File: src/rtl/fir_seq_pkg.sv
// Shared types and sizing for the FIR RAM sequencer: state encoding,
// coefficient geometry and RAM address layout.
package fir_seq_pkg;

  localparam int NUM_TAPS  = 10;
  localparam int NUM_BANKS = 4;
  localparam int DATA_W    = 16;
  localparam int ADDR_W    = 6;
  localparam int TAP_W     = 4;
  localparam int BANK_W    = 2;

  // Output registers trail the state by one cycle, so counting to 2 here
  // leaves two idle bus cycles before the result pulse.
  localparam logic [TAP_W-1:0] DRAIN_LAST = TAP_W'(2);

  typedef enum logic [1:0] {
    IDLE   = 2'd0,
    UPDATE = 2'd1,
    READ   = 2'd2,
    DRAIN  = 2'd3
  } seqState_t;

endpackage

File: src/rtl/fir_ram_sequencer_if.sv
// Coefficient valid/ready port plus the SpSram control and MAC enable bus
// that the sequencer drives toward the FIR datapath.
interface fir_ram_sequencer_if;
  import fir_seq_pkg::*;

  logic              iCoeffValid;
  logic [DATA_W-1:0] iCoeffData;
  logic              oCoeffReady;
  logic              oCsnRam;
  logic              oWrnRam;
  logic [ADDR_W-1:0] oAddrRam;
  logic [DATA_W-1:0] oWtDtRam;
  logic              oRdBroadcast;
  logic              oEnMul;
  logic              oEnAddAcc;

  modport master (
    input  iCoeffValid, iCoeffData,
    output oCoeffReady, oCsnRam, oWrnRam, oAddrRam, oWtDtRam,
           oRdBroadcast, oEnMul, oEnAddAcc
  );

  modport slave (
    output iCoeffValid, iCoeffData,
    input  oCoeffReady, oCsnRam, oWrnRam, oAddrRam, oWtDtRam,
           oRdBroadcast, oEnMul, oEnAddAcc
  );

endinterface

File: src/rtl/fir_tap_bank_counter.sv
// Tap counter with bank carry, shared by the coefficient load (tap+bank)
// and the read sweep (tap only) and reused as the drain timer.
module fir_tap_bank_counter
  import fir_seq_pkg::*;
(
  input  logic              iClk12M,
  input  logic              iRsn,
  input  logic              clear,
  input  logic              inc,
  output logic [TAP_W-1:0]  tap,
  output logic [BANK_W-1:0] bank,
  output logic              lastTap,
  output logic              lastBank
);

  assign lastTap  = (tap == TAP_W'(NUM_TAPS - 1));
  assign lastBank = (bank == BANK_W'(NUM_BANKS - 1));

  // Clear wins over increment; the tap wraps after the last tap and carries into the bank.
  always_ff @(posedge iClk12M or negedge iRsn) begin
    if (!iRsn) begin
      tap  <= '0;
      bank <= '0;
    end else if (clear) begin
      tap  <= '0;
      bank <= '0;
    end else if (inc) begin
      if (lastTap) begin
        tap  <= '0;
        bank <= bank + 1'b1;
      end else begin
        tap <= tap + 1'b1;
      end
    end
  end

endmodule

File: src/rtl/fir_ram_sequencer.sv
// Generates coefficient-load writes and per-sample broadcast read sweeps for
// the FIR SpSram, with MAC enables aligned to the one-cycle RAM read latency.
module fir_ram_sequencer
  import fir_seq_pkg::*;
(
  input  logic                iClk12M,
  input  logic                iRsn,
  input  logic                iEnSample600k,
  input  logic                iCoeffUpdateFlag,
  fir_ram_sequencer_if.master bus,
  output logic                oOutValid,
  output logic                oUpdateDone,
  output logic                oSampleMiss,
  output logic                oBusy
);

  seqState_t         state, nextState;
  logic              flagPrev, flagRise;
  logic [TAP_W-1:0]  tap;
  logic [BANK_W-1:0] bank;
  logic              lastTap, lastBank;
  logic              cntClear, cntInc;

  logic              csnQ, wrnQ, rdQ, mulQ, accQ, readyQ;
  logic [ADDR_W-1:0] addrQ;
  logic [DATA_W-1:0] wtDtQ;

  logic              csnD, wrnD, rdD, readyD, doneD, outValidD, missD;
  logic [ADDR_W-1:0] addrD;
  logic [DATA_W-1:0] wtDtD;

  assign flagRise = iCoeffUpdateFlag && !flagPrev;

  fir_tap_bank_counter u_counter (
    .iClk12M  (iClk12M),
    .iRsn     (iRsn),
    .clear    (cntClear),
    .inc      (cntInc),
    .tap      (tap),
    .bank     (bank),
    .lastTap  (lastTap),
    .lastBank (lastBank)
  );

  // Next state and next values of every registered output.
  always_comb begin
    nextState = state;
    cntClear  = 1'b0;
    cntInc    = 1'b0;
    csnD      = 1'b1;
    wrnD      = 1'b1;
    addrD     = '0;
    wtDtD     = '0;
    rdD       = 1'b0;
    readyD    = 1'b0;
    doneD     = 1'b0;
    outValidD = 1'b0;
    missD     = iEnSample600k;

    case (state)
      IDLE: begin
        if (flagRise) begin
          nextState = UPDATE;
          readyD    = 1'b1;
        end else if (iEnSample600k) begin
          nextState = READ;
          missD     = 1'b0;
          csnD      = 1'b0;
          rdD       = 1'b1;
          addrD     = {2'b00, tap};
          cntInc    = 1'b1;
        end
      end
      UPDATE: begin
        if (!iCoeffUpdateFlag) begin
          nextState = IDLE;
          cntClear  = 1'b1;
        end else begin
          readyD = 1'b1;
          if (bus.iCoeffValid && readyQ) begin
            csnD  = 1'b0;
            wrnD  = 1'b0;
            addrD = {bank, tap};
            wtDtD = bus.iCoeffData;
            if (lastTap && lastBank) begin
              nextState = IDLE;
              cntClear  = 1'b1;
              doneD     = 1'b1;
              readyD    = 1'b0;
            end else begin
              cntInc = 1'b1;
            end
          end
        end
      end
      READ: begin
        csnD  = 1'b0;
        rdD   = 1'b1;
        addrD = {2'b00, tap};
        if (lastTap) begin
          nextState = DRAIN;
          cntClear  = 1'b1;
        end else begin
          cntInc = 1'b1;
        end
      end
      DRAIN: begin
        if (tap == DRAIN_LAST) begin
          nextState = IDLE;
          cntClear  = 1'b1;
          outValidD = 1'b1;
        end else begin
          cntInc = 1'b1;
        end
      end
      default: nextState = IDLE;
    endcase
  end

  // State and output registers; MAC enables are the read strobe delayed one and two cycles.
  always_ff @(posedge iClk12M or negedge iRsn) begin
    if (!iRsn) begin
      state       <= IDLE;
      flagPrev    <= 1'b0;
      csnQ        <= 1'b1;
      wrnQ        <= 1'b1;
      addrQ       <= '0;
      wtDtQ       <= '0;
      rdQ         <= 1'b0;
      mulQ        <= 1'b0;
      accQ        <= 1'b0;
      readyQ      <= 1'b0;
      oOutValid   <= 1'b0;
      oUpdateDone <= 1'b0;
      oSampleMiss <= 1'b0;
      oBusy       <= 1'b0;
    end else begin
      state       <= nextState;
      flagPrev    <= iCoeffUpdateFlag;
      csnQ        <= csnD;
      wrnQ        <= wrnD;
      addrQ       <= addrD;
      wtDtQ       <= wtDtD;
      rdQ         <= rdD;
      mulQ        <= rdQ;
      accQ        <= mulQ;
      readyQ      <= readyD;
      oOutValid   <= outValidD;
      oUpdateDone <= doneD;
      oSampleMiss <= missD;
      oBusy       <= (state != IDLE);
    end
  end

  assign bus.oCoeffReady  = readyQ;
  assign bus.oCsnRam      = csnQ;
  assign bus.oWrnRam      = wrnQ;
  assign bus.oAddrRam     = addrQ;
  assign bus.oWtDtRam     = wtDtQ;
  assign bus.oRdBroadcast = rdQ;
  assign bus.oEnMul       = mulQ;
  assign bus.oEnAddAcc    = accQ;

endmodule

File: src/flat_wrapper.sv
// flat-port wrapper written by rule: the top's interface ports become plain ports
module fir_ram_sequencer_flat import fir_seq_pkg::*;
  (iClk12M, iRsn, iEnSample600k, iCoeffUpdateFlag, oOutValid, oUpdateDone, oSampleMiss, oBusy, bus_iCoeffValid, bus_iCoeffData, bus_oCoeffReady, bus_oCsnRam, bus_oWrnRam, bus_oAddrRam, bus_oWtDtRam, bus_oRdBroadcast, bus_oEnMul, bus_oEnAddAcc);
  fir_ram_sequencer_if bus_i ();
  input  logic iClk12M;
  input  logic iRsn;
  input  logic iEnSample600k;
  input  logic iCoeffUpdateFlag;
  output logic oOutValid;
  output logic oUpdateDone;
  output logic oSampleMiss;
  output logic oBusy;
  input wire logic [$bits(bus_i.iCoeffValid)-1:0] bus_iCoeffValid;
  input wire logic [$bits(bus_i.iCoeffData)-1:0] bus_iCoeffData;
  output wire logic [$bits(bus_i.oCoeffReady)-1:0] bus_oCoeffReady;
  output wire logic [$bits(bus_i.oCsnRam)-1:0] bus_oCsnRam;
  output wire logic [$bits(bus_i.oWrnRam)-1:0] bus_oWrnRam;
  output wire logic [$bits(bus_i.oAddrRam)-1:0] bus_oAddrRam;
  output wire logic [$bits(bus_i.oWtDtRam)-1:0] bus_oWtDtRam;
  output wire logic [$bits(bus_i.oRdBroadcast)-1:0] bus_oRdBroadcast;
  output wire logic [$bits(bus_i.oEnMul)-1:0] bus_oEnMul;
  output wire logic [$bits(bus_i.oEnAddAcc)-1:0] bus_oEnAddAcc;
  assign bus_i.iCoeffValid = bus_iCoeffValid;
  assign bus_i.iCoeffData = bus_iCoeffData;
  assign bus_oCoeffReady = bus_i.oCoeffReady;
  assign bus_oCsnRam = bus_i.oCsnRam;
  assign bus_oWrnRam = bus_i.oWrnRam;
  assign bus_oAddrRam = bus_i.oAddrRam;
  assign bus_oWtDtRam = bus_i.oWtDtRam;
  assign bus_oRdBroadcast = bus_i.oRdBroadcast;
  assign bus_oEnMul = bus_i.oEnMul;
  assign bus_oEnAddAcc = bus_i.oEnAddAcc;
  fir_ram_sequencer u_core (.iClk12M(iClk12M), .iRsn(iRsn), .iEnSample600k(iEnSample600k), .iCoeffUpdateFlag(iCoeffUpdateFlag), .bus(bus_i), .oOutValid(oOutValid), .oUpdateDone(oUpdateDone), .oSampleMiss(oSampleMiss), .oBusy(oBusy));
endmodule
File: config.mk
export PLATFORM = asap7
export DESIGN_NAME = fir_ram_sequencer_flat
export DESIGN_NICKNAME = d
export VERILOG_FILES = /design/src/rtl/fir_seq_pkg.sv /design/src/rtl/fir_ram_sequencer_if.sv /design/src/rtl/fir_tap_bank_counter.sv /design/src/rtl/fir_ram_sequencer.sv /design/src/flat_wrapper.sv
export SDC_FILE = /design/constraint.sdc
export NUM_CORES = 1
export LEC_CHECK = 0
export BUFFER_PORTS_ARGS = -buffer_cell BUFx4_ASAP7_75t_R
export CELL_PAD_IN_SITES_DETAIL_PLACEMENT = 0
export CELL_PAD_IN_SITES_GLOBAL_PLACEMENT = 1
export CORE_MARGIN = 0.5
export CORE_UTILIZATION = 41
export CORNER = WC
export CTS_CLUSTER_DIAMETER = 10
export DETAILED_ROUTE_END_ITERATION = 8
export GPL_TIMING_DRIVEN = 1
export PLACE_DENSITY_LB_ADDON = 0.15
export SLEW_MARGIN = 0
export SYNTH_ARGS = -nofsm -noshare
export SYNTH_HDL_FRONTEND = slang
export SYNTH_SLANG_ARGS = --single-unit
File: constraint.sdc
# times in ps, capacitances in fF
create_clock -name iClk12M -period 660 [get_ports iClk12M]
set_input_delay 33 -clock iClk12M [delete_from_list [all_inputs] [get_ports iClk12M]]
set_output_delay 33 -clock iClk12M [all_outputs]
set_load 10 [all_outputs]
* Word-level counts from Yosys, hierarchy flattened
Cells that the tools add are included.
Widths: inputs -> output; s select.
** Cells by class
- Muxes and demuxes :: 52
- $add $sub $neg :: 2
- Eq/ne operators :: 11
- Reductions and logical operators :: 10
** Operator list (number)
- $mux 16 :: 3
- $mux 1 :: 25
- $mux 2 :: 10
- $mux 6 :: 3
- $pmux 6 s3 :: 1
- $mux 4 :: 4
- $ne 3x2->1 const B :: 3
- $pmux 2 s4 :: 1
- $eq 2x2->1 const B :: 3
- $pmux 1 s3 :: 2
- $reduce_bool 2->1 :: 3
- $reduce_and 5->1 :: 1
- $add 4x1->4 const B :: 1
- $eq 4x2->1 const B :: 1
- $eq 4x4->1 const B :: 1
- $ne 2x1->1 const B :: 2
- $pmux 1 s2 :: 2
- $pmux 1 s4 :: 1
- $logic_and 1x1->1 :: 3
- $add 2x1->2 const B :: 1
- $eq 2x1->1 const B :: 1
- $logic_not 2->1 :: 1
- $reduce_and 2->1 :: 1
- $logic_not 1->1 :: 1
** Word-level totals
- Output and inout bits :: 32
- Logic and storage cells :: 91
- Register bits :: 41

* Depth between registers and ports, before layout
Gate-level depths: netlist (run 1).
- Depth in word-level cells :: 8
- Gate-level depth with buffers :: 8

* Modules after synthesis
Synthesis (run 1) repeated with hierarchy kept, for this count alone.
** Second synthesis, totals
- Cell total of the unflattened synthesis :: 174
- Area total of the unflattened synthesis :: 27.556 µm²
** By module, submodules not included
- fir_ram_sequencer :: seq. area each 13.268 µm², area each 22.220 µm², cells each 133, instances 1
- fir_tap_bank_counter :: seq. area each 2.274 µm², area each 5.336 µm², cells each 41, instances 1

* Worst setup path after synthesis (run 1)
OpenSTA, ideal clock, no wires.
- Kind :: flip-flop to flip-flop
- Start :: reg u_core.readyQ, in the netlist u_core.bus.oCoeffReady
- End :: reg u_core.u_counter.bank[0]
- Cell stages (with the launch flop) :: 8
- Slack :: 192.9 ps
- Period minus slack after synthesis :: 467.1 ps
- Buffers on the path :: 1
- Arrival :: 434.6 ps
- Cells stage by stage :: DFFASRHQNx1 INVx1 AND5x1 OA21x2 AO221x1 AO21x1 OA211x2 BUFx6f
** Between the ends
- Cells in the longest elaborated chain, start to end :: 6
** Ends and longest elaborated chain
- start: declaration :: line fir_ram_sequencer.sv:24 : logic csnQ, wrnQ, rdQ, mulQ, accQ, readyQ;
- start signal: assignment :: line fir_ram_sequencer.sv:147 : readyQ <= readyD;
- $logic_and 1x1->1 * :: line fir_ram_sequencer.sv:80 : if (bus.iCoeffValid && readyQ) begin
- $mux 1 :: line fir_ram_sequencer.sv:80
- $mux 1 :: line fir_ram_sequencer.sv:75 : if (!iCoeffUpdateFlag) begin
- $pmux 1 s4 or $pmux 1 s3 (tied branches) :: line fir_ram_sequencer.sv:60 : case (state)
- $reduce_bool 2->1 (no source line)
- $reduce_and 2->1 (no source line)
- end signal: assignment :: line fir_tap_bank_counter.sv:30 : bank <= bank + 1'b1;
- end: declaration :: line fir_tap_bank_counter.sv:11 : output logic [BANK_W-1:0] bank,
Mark *: on every way between the ends. The rest lies on a longest branch, timed or not.
A chain may end at the register's enable or synchronous reset.

* Worst setup path in the final report (run 1)
- Start :: reg u_core.state[0]
- End :: reg u_core.u_counter.tap[3]
** Between the ends
- Cells in the longest elaborated chain, start to end :: 3
** Ends and longest elaborated chain
- start: declaration :: line fir_ram_sequencer.sv:17 : seqState_t state, nextState;
- start signal: assignment :: line fir_ram_sequencer.sv:138 : state <= nextState;
- $eq 2x2->1, or another cell as far along :: line fir_ram_sequencer.sv:60
- $pmux 1 s4 or $pmux 1 s3 (tied branches) :: line fir_ram_sequencer.sv:60
- $reduce_bool 2->1 (no source line) or $mux 4 (tied branches)
- end signal: assignment :: line fir_tap_bank_counter.sv:32 : tap <= tap + 1'b1;
- end: declaration :: line fir_tap_bank_counter.sv:10 : output logic [TAP_W-1:0] tap,
Several ways; a longest one is shown, not always the timed one.

==> impl_metrics.py, run 1 <==
metrics = {
    "power_and_ir_drop": {
        "p_switching_mw": 0.0786,
        "clock_power_share_pct": 15.7,
        "static-leakage-power_nw": 411,
        "ir_drop_mv": 1.29,
        "seq_pwr_share_pct": 36.2,
        "internal_power_mw": 0.0984,
        "combPwrFrac_pct": 48.1,
        "totalPowerFinal_mw": 0.177,
        "pwr_density_cell_nw_per_um2": 4900,
        "switching_share_pct": 44.3,
    },
    "logic_synthesis": {
        "syn-mean-instance-area_sq_um": 0.153,
        "main_combinational_cell_family_by_area_after_synthesis": "simple AND/OR/NAND/NOR gates",
        "synth_seq_area_share_pct": 60.3,
        "synth_simple_gate_area_share_pct": 18.4,
        "synth_xor_area_share_pct": 0.622,
        "postSynthCellCount": 168,
        "synth.lib_cells_used.distinct": 27,
        "yosys.area_share.adder_pct": 0,
        "postSynthRegisterBits": 41,
        "area_fraction_in_compound_gates_after_synthesis_pct": 9.79,
        "post_synth_instance_area_sq_um": 25.8,
        "yosys_warnings": 1,
    },
    "floorplanning": {
        "die_y_um": 8.93,
        "die-area_sq_um": 79.7,
        "coreArea_sq_um": 61.7,
        "floorplan.die.width_um": 8.93,
        "num_io_pins": 53,
        "floorplan.initialDensity_pct": 41.8,
        "rows": 29,
    },
    "sta": {
        "clock-skew-final_ps": 8.20,
        "max-slew-margin-rel_pct": 43.2,
        "finalCriticalPeriod_ps": 513,
        "setup-tns-final_ps": 0,
        "finalSetupViolations": 0,
        "slew_viol_final": 0,
        "rsz_0062_raised_after_global_routing": "false",
        "report.final.hold_viol_count": 0,
        "period_share_pct": 77.8,
        "fin_hold_ws_ps": 13.9,
        "max_clock_freq_ghz": 1.95,
        "tightestPinTransition_ps": 182,
    },
    "clocking": {
        "clock_insertion_delay_at_the_later_pin_of_the_skew_report_ps": 77,
        "cts.repair_timing.setup_buffer_count": 0,
        "cts_tree": "done",
        "clkTransAtPathRegs_ps": 52,
        "clock_tree.root_cell": "BUFx2",
        "depth_of_the_cts_h_tree": 2,
        "cts_sinks": 41,
        "cts_made_buffers": 5,
        "cts_hold_buffers": 24,
        "cts_resized": 0,
        "cts_buffer_depth": 2,
    },
    "drt": {
        "m4_length_um": 47,
        "detailedRoute.firstIterationViolations": 16,
        "highest-signal-layer": "M5",
        "routed_wire_length_per_instance_um": 1.25,
        "drt-pass1-iter-count": 3,
        "wl_um": 430,
        "num_vias": 1786,
        "avgViaCountPerCell": 5.21,
        "antenna_left": 0,
        "drc": 0,
        "m2_wire_length_um": 145,
        "m3_length_um": 214,
    },
    "worst_setup_path": {
        "arrival_ps": 562,
        "cp_num_buf_inv": 3,
        "path_delay_family": "buffers and inverters",
        "critical_path.max_stage_delay_ps": 134,
        "worstSetupPathType": "reg2reg",
        "worst_setup_path_start_kind": "flip-flop",
        "cp_data_required_time_ps": 709,
        "cpMaxStageDelayCell": "DFFASRHQNx1",
        "worst_path_most_repeated_cell": "INVx1",
        "critical_path_peak_fanout": 20,
        "cell_chain_critical_path": "INVx1 -> AND5x1 -> BUFx2 -> INVx1 -> OA211x2 -> AOI211x1 -> OA21x2",
        "end_kind": "flip-flop",
    },
    "placement": {
        "dpl_cell_area_sq_um": 33.8,
        "place.detailed.instances": 312,
        "io_buffers": 52,
        "detailed_place_hpwl_um": 312,
        "weighted_congestion_at_the_end_of_routability_driven_global_placement": 0.539,
    },
    "cells_and_area": {
        "nFillCells": 343,
        "layout_common_cells": "52 x BUFx4, 42 x INVx1, 41 x DFFASRHQNx1, 41 x TIEHIx1, 31 x BUFx2",
        "layout_commonest_cell": "BUFx4",
        "design.final.nets": 306,
        "diodes": 0,
        "final_std_cells_w_o_fill": 343,
        "layout_overhead_on_the_synthesized_area_pct": 40.4,
        "post_route_cells_drive_above_1_share_pct": 42.5,
        "final_area_sq_um": 36.2,
    },
    "global_routing": {
        "grt_pass1_wl_um": 698,
        "globalRoute.totalOverflow": 0,
        "first_global_vias": 1652,
        "gr-usage-all-layers_pct": 7.10,
        "grt_max_degree": 29,
    },
    "hold_path": {
        "timing.hold.worst.class": "in2reg",
    },
    "run_status": {
        "run_status": "finished, final reports clean",
    },
    "job": {
        "maxCapViolCount": 0,
    },
}
## kinds of logic after synthesis
family,count (synthesis)
simple gates,52
buf+inv,51
compound gates,22
flops,41
other cells,1
xor+xnor,1
## layout make-up
| class | instances | area (sq um) | share of cell area [%] |
|---|---|---|---|
| clock buffer | 7 | 0.612 | 1.69 |
| tap | 58 | 1.69 | 4.67 |
| sequential | 41 | 15.5 | 42.9 |
| multi-input combinational | 75 | 7.42 | 20.5 |
| timing repair buffer | 77 | 7.13 | 19.7 |
| tie | 41 | 1.79 | 4.96 |
| inverter | 44 | 2.00 | 5.52 |
## worst reg2reg max path: stages (launching register included)
cell and delay, ps:
DFFASRHQNx1 134, INVx1 52, AND5x1 71, BUFx2 72
INVx1 31, OA211x2 63, AOI211x1 22, OA21x2 40
## state kept, by name (all words and copies together), names as in the netlist
signal and count:
u_core.bus.oRdBroadcast 1, u_core.oOutValid 1, u_core.flagPrev 1, u_core.u_counter.bank 2
u_core.bus.oAddrRam 6, u_core.bus.oEnAddAcc 1, u_core.oBusy 1, u_core.oSampleMiss 1
u_core.oUpdateDone 1, u_core.bus.oWtDtRam 16, u_core.bus.oWrnRam 1, u_core.bus.oCoeffReady 1
u_core.u_counter.tap 4, u_core.bus.oEnMul 1, u_core.bus.oCsnRam 1, u_core.state 2
## layer usage
metal | GRT usage, % | up-vias
M1 | - | 703
M2 | 14.6 | 937
M3 | 14.8 | 114
M4 | 2.37 | 32
M5 | 3.07 | 0
M6 | 0 | 0
M7 | 0 | -
## final timing paths
kind                                      endpoint  slack (ps)                    start  depth (start not counted)
min reg2reg                      u_core.bus.oEnMul          66  u_core.bus.oRdBroadcast                          1
min in group asynchronous         u_core.oOutValid          21                     iRsn                          4
max                        u_core.u_counter.tap[3]         147          u_core.state[0]                          7
max reg2reg                u_core.u_counter.tap[3]         147          u_core.state[0]                          7
max in group asynchronous   u_core.bus.oCoeffReady         500                     iRsn                          5
min                        u_core.bus.oWtDtRam[13]          14       bus_iCoeffData[13]                          3
## power by group through the flow
stage / logic [mW] / registers [mW] / clock network [mW]
4_1_cts: 0.0856 / 0.0642 / 0.0285
2_1_floorplan: 0.0727 / 0.0606 / 0
5_1_grt: 0.0886 / 0.0650 / 0.0299
3_5_place_dp: 0.0834 / 0.0657 / 0
3_3_place_gp: 0.0838 / 0.0656 / 0
6_report: 0.0854 / 0.0642 / 0.0279
## Yosys cell counts
cell type | n | area share (%)
OA211x2 | 3 | 1.4
OAI21x1 | 1 | 0.45
OR4x1 | 2 | 0.79
AND4x1 | 3 | 1.2
DFFASRHQNx1 | 41 | 60
TIEHIx1 | 1 | 0.17
AND2x2 | 23 | 7.8
AOI22x1 | 1 | 0.57
INVx5 | 1 | 0.40
INVx2 | 1 | 0.23
BUFx4f | 1 | 0.45
AOI221x1 | 1 | 0.79
NAND2x1 | 6 | 2.0
OA21x2 | 7 | 2.8
BUFx2 | 3 | 0.85
NOR2x1 | 8 | 2.7
INVx1 | 42 | 7.1
BUFx6f | 3 | 1.7
OR3x1 | 1 | 0.34
AO21x1 | 6 | 2.0
AOI211x1 | 1 | 0.68
AND3x1 | 5 | 1.7
AND4x2 | 1 | 0.45
AO221x1 | 2 | 1.1
AND5x1 | 2 | 0.90
OR5x1 | 1 | 0.45
XNOR2x2 | 1 | 0.62
## stage by stage
stage	setup WS [ps]	util (%)
2_1_floorplan	193	-
3_3_place_gp	167	54.8
3_5_place_dp	158	54.8
4_1_cts	149	58.6
5_1_grt	133	58.6
6_report	147	58.6
(Power assumes the default switching activity.)
==> run 2, diff against run 1 <==
==> constraint.sdc (replaced) <==
# times in ps, capacitances in fF
create_clock -name iClk12M -period 530 [get_ports iClk12M]
set_input_delay 26.5 -clock iClk12M [delete_from_list [all_inputs] [get_ports iClk12M]]
set_output_delay 26.5 -clock iClk12M [all_outputs]
set_load 10 [all_outputs]
==> impl_metrics.py, run 2 (same netlist as run 1, synthesis figures left out) <==
metrics = {
    "floorplanning": {
        "die_y_um": 8.93,
        "floorplan.die.width_um": 8.93,
        "coreArea_sq_um": 61.7,
        "rows": 29,
        "num_io_pins": 53,
        "floorplan.initialDensity_pct": 41.8,
        "die-area_sq_um": 79.7,
    },
    "power_and_ir_drop": {
        "ir_drop_mv": 1.68,
        "totalPowerFinal_mw": 0.225,
        "pwr_density_cell_nw_per_um2": 6040,
        "p_switching_mw": 0.0990,
        "combPwrFrac_pct": 50.2,
        "switching_share_pct": 44.0,
        "static-leakage-power_nw": 426,
        "clock_power_share_pct": 16.2,
        "seq_pwr_share_pct": 33.7,
        "internal_power_mw": 0.125,
    },
    "hold_path": {
        "timing.hold.worst.class": "in2reg",
        "min-delay-start": "bus_iCoeffData[5]",
    },
    "sta": {
        "max_clock_freq_ghz": 2.22,
        "max-slew-margin-rel_pct": 65.4,
        "clock-skew-final_ps": 9.32,
        "finalCriticalPeriod_ps": 451,
        "slew_viol_final": 0,
        "report.final.hold_viol_count": 0,
        "finalSetupViolations": 0,
        "period_share_pct": 85.1,
        "tightestPinTransition_ps": 111,
        "rsz_0062_raised_after_global_routing": "false",
        "setup-tns-final_ps": 0,
    },
    "clocking": {
        "cts.repair_timing.setup_buffer_count": 0,
        "cts_sinks": 41,
        "cts_made_buffers": 5,
        "cts_tree": "done",
        "cts_buffer_depth": 2,
        "depth_of_the_cts_h_tree": 2,
        "clock_insertion_delay_at_the_later_pin_of_the_skew_report_ps": 78,
        "clock_tree.root_cell": "BUFx2",
        "clkTransAtPathRegs_ps": 56,
    },
    "cells_and_area": {
        "flip_flop_count_of_the_largest_register_after_layout": 16,
        "design.final.nets": 318,
        "layout_commonest_cell": "BUFx4",
        "post_route_cells_drive_above_1_share_pct": 45.0,
        "nFillCells": 344,
        "layout_overhead_on_the_synthesized_area_pct": 44.3,
        "diodes": 0,
        "post-route-util_pct": 60.3,
        "layout_common_cells": "52 x BUFx4, 42 x INVx1, 42 x BUFx2",
    },
    "placement": {
        "detailed_place_hpwl_um": 304,
        "io_buffers": 52,
        "weighted_congestion_at_the_end_of_routability_driven_global_placement": 0.502,
    },
    "global_routing": {
        "grt_max_degree": 40,
        "grt_pass1_wl_um": 703,
        "first_global_vias": 1644,
        "globalRoute.totalOverflow": 0,
        "gr-usage-all-layers_pct": 7.12,
    },
    "drt": {
        "wl_um": 436,
        "antenna_left": 0,
        "routed_wire_length_per_instance_um": 1.22,
        "drt-pass1-iter-count": 4,
        "detailedRoute.firstIterationViolations": 32,
        "avgViaCountPerCell": 5.01,
        "num_vias": 1785,
        "drc": 0,
    },
    "job": {
        "maxCapViolCount": 0,
    },
    "run_status": {
        "run_status": "finished, final reports clean",
    },
    "worst_setup_path": {
        "worstSetupPathType": "reg2reg",
        "critical_path_peak_fanout": 9,
        "r2r_start": "u_core.u_counter.tap[0]",
        "r2r_slack_ps": 79,
        "cp_data_required_time_ps": 586,
        "worst_setup_path_start_kind": "flip-flop",
        "arrival_ps": 507,
        "setup.worst_path.start": "u_core.u_counter.tap[0]",
        "end_kind": "flip-flop",
    },
}
## run 2: cell types whose count changed in the layout (fill, tap and decap cells not counted), sizes merged
cell,before,now
BUF,84,96
INV,44,45
## run 2: through the flow
stage	hold WS (ps)	cell area (sq um)	std cells	setup WS, ps
2_1_floorplan	-16.3	27.5	208	62.9
3_3_place_gp	51.2	34.0	315	84.3
3_5_place_dp	51.4	34.0	315	82.0
4_1_cts	0.380	36.6	348	78.8
5_1_grt	0.00697	37.2	356	59.8
6_report	4.50	37.2	356	79.2
## run 2: layout make-up
type                            count  area [sq um]  area share [%]
Clock inverter                      1        0.0729           0.196
Clock buffer                        7         0.612            1.65
Timing Repair Buffer               89          8.08            21.7
Multi-Input combinational cell     75          7.42            19.9
Tap cell                           58          1.69            4.55
Tie cell                           41          1.79            4.82
Sequential cell                    41          15.5            41.8
Inverter                           44          2.00            5.37
## run 2: path summary, 6_finish.rpt
check	cells past startpoint	to
worst max register to register	6	u_core.u_counter.tap[0]
worst min register to register	1	u_core.bus.oEnMul
worst min-delay path	3	u_core.bus.oWtDtRam[5]
worst max-delay path	6	u_core.u_counter.tap[0]
max in group asynchronous	5	u_core.u_counter.bank[0]
min in group asynchronous	5	u_core.bus.oCsnRam
## run 2: routing by layer
layer / up-vias / GRT usage (%) / wire, um / share of wire [%]
M1: 728 / - / - / -
M2: 929 / 14.6 / 146 / 33
M3: 98 / 15.3 / 228 / 52
M4: 30 / 2.37 / 42 / 9.6
M5: 0 / 2.52 / 20 / 4.6
M6: 0 / 0 / 0 / 0
M7: - / 0 / 0 / 0
## run 2: worst max-delay path, stage by stage, from the launching register on
cell	delay [ps]
DFFASRHQNx1	143
INVx1	53
AND4x1	56
OAI21x1	29
AOI221x1	64
XNOR2x2	56
AND2x2	28
## run 2: power by group through the flow
stage          clock network [mW]  logic, mW  registers [mW]
2_1_floorplan                   0     0.0905          0.0754
3_3_place_gp                    0      0.110          0.0773
3_5_place_dp                    0      0.110          0.0774
4_1_cts                    0.0375      0.113          0.0756
5_1_grt                    0.0388      0.118          0.0765
6_report                   0.0363      0.113          0.0757
## run 2: timing repair
item	in CTS	in global routing
hold buffers	25	8
setup endpoints to repair	0	0
hold endpoints to repair	60	8
==> run 3, diff against run 2 <==
--- a/config.mk
+++ b/config.mk
@@ -11,11 +11,12 @@
 export CORE_MARGIN = 0.5
 export CORE_UTILIZATION = 41
 export CORNER = WC
+export CTS_BUF_LIST = BUFx4_ASAP7_75t_R BUFx8_ASAP7_75t_R
 export CTS_CLUSTER_DIAMETER = 10
 export DETAILED_ROUTE_END_ITERATION = 8
 export GPL_TIMING_DRIVEN = 1
 export PLACE_DENSITY_LB_ADDON = 0.15
-export SLEW_MARGIN = 0
+export SLEW_MARGIN = 15
 export SYNTH_ARGS = -nofsm -noshare
 export SYNTH_HDL_FRONTEND = slang
 export SYNTH_SLANG_ARGS = --single-unit
==> impl_metrics.py, run 3 (same netlist as run 1, synthesis figures left out) <==
metrics = {
    "run_status": {
        "run_status": "finished, final reports clean",
    },
    "sta": {
        "period_share_pct": 84.8,
        "max-slew-margin-rel_pct": 65.4,
        "report.final.hold_viol_count": 0,
        "slew_viol_final": 0,
        "finalSetupViolations": 0,
        "tightestPinTransition_ps": 111,
        "finalCriticalPeriod_ps": 449,
        "clock-skew-final_ps": 5.37,
        "fin_hold_ws_ps": 3.24,
        "max_clock_freq_ghz": 2.23,
        "setup-tns-final_ps": 0,
        "timing.final.ws_setup_ps": 80.6,
        "rsz_0062_raised_after_global_routing": "false",
    },
    "floorplanning": {
        "die-area_sq_um": 79.7,
        "floorplan.initialDensity_pct": 41.8,
        "die_y_um": 8.93,
        "num_io_pins": 53,
        "coreArea_sq_um": 61.7,
        "floorplan.die.width_um": 8.93,
        "rows": 29,
    },
    "worst_setup_path": {
        "ff2ff_path_depth": 6,
        "arrival_ps": 504,
        "critical_path_peak_fanout": 9,
        "end_kind": "flip-flop",
        "r2r_slack_ps": 81,
        "worst_setup_path_start_kind": "flip-flop",
        "worstSetupPathType": "reg2reg",
        "cp_data_required_time_ps": 584,
    },
    "drt": {
        "detailedRoute.firstIterationViolations": 32,
        "antenna_left": 0,
        "drc": 0,
        "num_vias": 1775,
        "m3_length_um": 219,
        "m4_length_um": 44,
        "wl_um": 421,
        "m2_wire_length_um": 139,
        "avgViaCountPerCell": 5.12,
        "drt-pass1-iter-count": 2,
        "routed_wire_length_per_instance_um": 1.21,
    },
    "cells_and_area": {
        "design.final.nets": 309,
        "flip_flop_count_of_the_largest_register_after_layout": 16,
        "layout_common_cells": "58 x BUFx4, 42 x INVx1, 41 x DFFASRHQNx1, 41 x TIEHIx1, 27 x BUFx2",
        "final_std_cells_w_o_fill": 347,
        "layout_overhead_on_the_synthesized_area_pct": 42.5,
        "layout_commonest_cell": "BUFx4",
        "post_route_cells_drive_above_1_share_pct": 43.3,
        "multi_input_comb_area_sq_um": 7.42,
        "nFillCells": 341,
        "diodes": 0,
        "seq_area_sq_um": 15.5,
    },
    "clocking": {
        "clkTransAtPathRegs_ps": 34,
        "cts_made_buffers": 5,
        "depth_of_the_cts_h_tree": 2,
        "clock_insertion_delay_at_the_later_pin_of_the_skew_report_ps": 79,
        "cts_buffer_depth": 2,
        "cts_tree": "done",
        "clock_tree.root_cell": "BUFx4",
        "cts_sinks": 41,
    },
    "global_routing": {
        "grt_pass1_wl_um": 705,
        "globalRoute.totalOverflow": 0,
        "first_global_vias": 1649,
        "grt_max_degree": 40,
        "gr-usage-all-layers_pct": 7.16,
    },
    "placement": {
        "place.detailed.instances": 315,
        "post-place-ws_ps": 82.0,
        "weighted_congestion_at_the_end_of_routability_driven_global_placement": 0.502,
        "detailed_place_hpwl_um": 304,
        "io_buffers": 52,
    },
    "power_and_ir_drop": {
        "static-leakage-power_nw": 421,
        "combPwrFrac_pct": 48.5,
        "internal_power_mw": 0.132,
        "ir_drop_mv": 1.80,
        "clock_power_share_pct": 18.7,
        "p_switching_mw": 0.0986,
        "pwr_density_cell_nw_per_um2": 6290,
        "switching_share_pct": 42.7,
        "seq_pwr_share_pct": 32.9,
    },
    "hold_path": {
        "timing.hold.worst.class": "in2async",
    },
    "job": {
        "maxCapViolCount": 0,
    },
}
==> run 3: changes by cell type in the layout (fill, tap and decap cells not counted) <==
cell / delta
BUFx4: +6
BUFx2: -15
==> run 3: area by class of cell <==
type	count	share of cell area (%)
timing repair buffer	80	20.2
tie	41	4.88
multi-input combinational	75	20.2
clock inverter	1	0.198
inverter	44	5.44
sequential	41	42.3
tap	58	4.61
clock buffer	7	2.14
==> run 3: worst paths after layout <==
check	from	end
setup / recovery	u_core.u_counter.tap[0]	u_core.u_counter.tap[0]
hold / removal	iRsn	u_core.bus.oCsnRam
setup reg to reg	u_core.u_counter.tap[0]	u_core.u_counter.tap[0]
hold reg to reg	u_core.bus.oRdBroadcast	u_core.bus.oEnMul
max in group asynchronous	iRsn	u_core.u_counter.tap[2]
min in group iClk12M	bus_iCoeffData[1]	u_core.bus.oWtDtRam[1]
==> run 3: routing by layer <==
metal	share of wire (%)	track usage, %	vias up
M1	-	-	710
M2	33	14.6	933
M3	52	15.4	104
M4	10	2.53	28
M5	4.0	2.52	0
M6	0	0	0
M7	0	0	-
==> run 3: stage by stage <==
step	utilization, %	cell area [sq um]	power [mW]
after floorplan	-	27.5	0.166
after global placement	55.1	34.0	0.187
after detailed placement	55.1	34.0	0.187
after CTS	59.5	36.7	0.233
after global routing	59.5	36.7	0.239
final	59.5	36.7	0.231
==> run 3: power groups by stage <==
stage / clock, mW / sequential [mW] / combinational (mW)
final: 0.0431 / 0.0759 / 0.112
after global routing: 0.0459 / 0.0766 / 0.117
after CTS: 0.0445 / 0.0759 / 0.112
after detailed placement: 0 / 0.0774 / 0.110
after global placement: 0 / 0.0773 / 0.110
after floorplan: 0 / 0.0754 / 0.0905
==> run 3: repair_timing <==
item / 4_1_cts / 5_1_grt
endpoints found under the hold margin: 60 / 0
setup buffers: 0 / 0
hold buffers: 24 / 0
==> run 3: worst max-delay path, stage by stage (launching register included) <==
cell and delay [ps]:
DFFASRHQNx1 137, INVx1 53, AND4x1 56, OAI21x1 29, AOI221x1 64, XNOR2x2 56
AND2x2 28
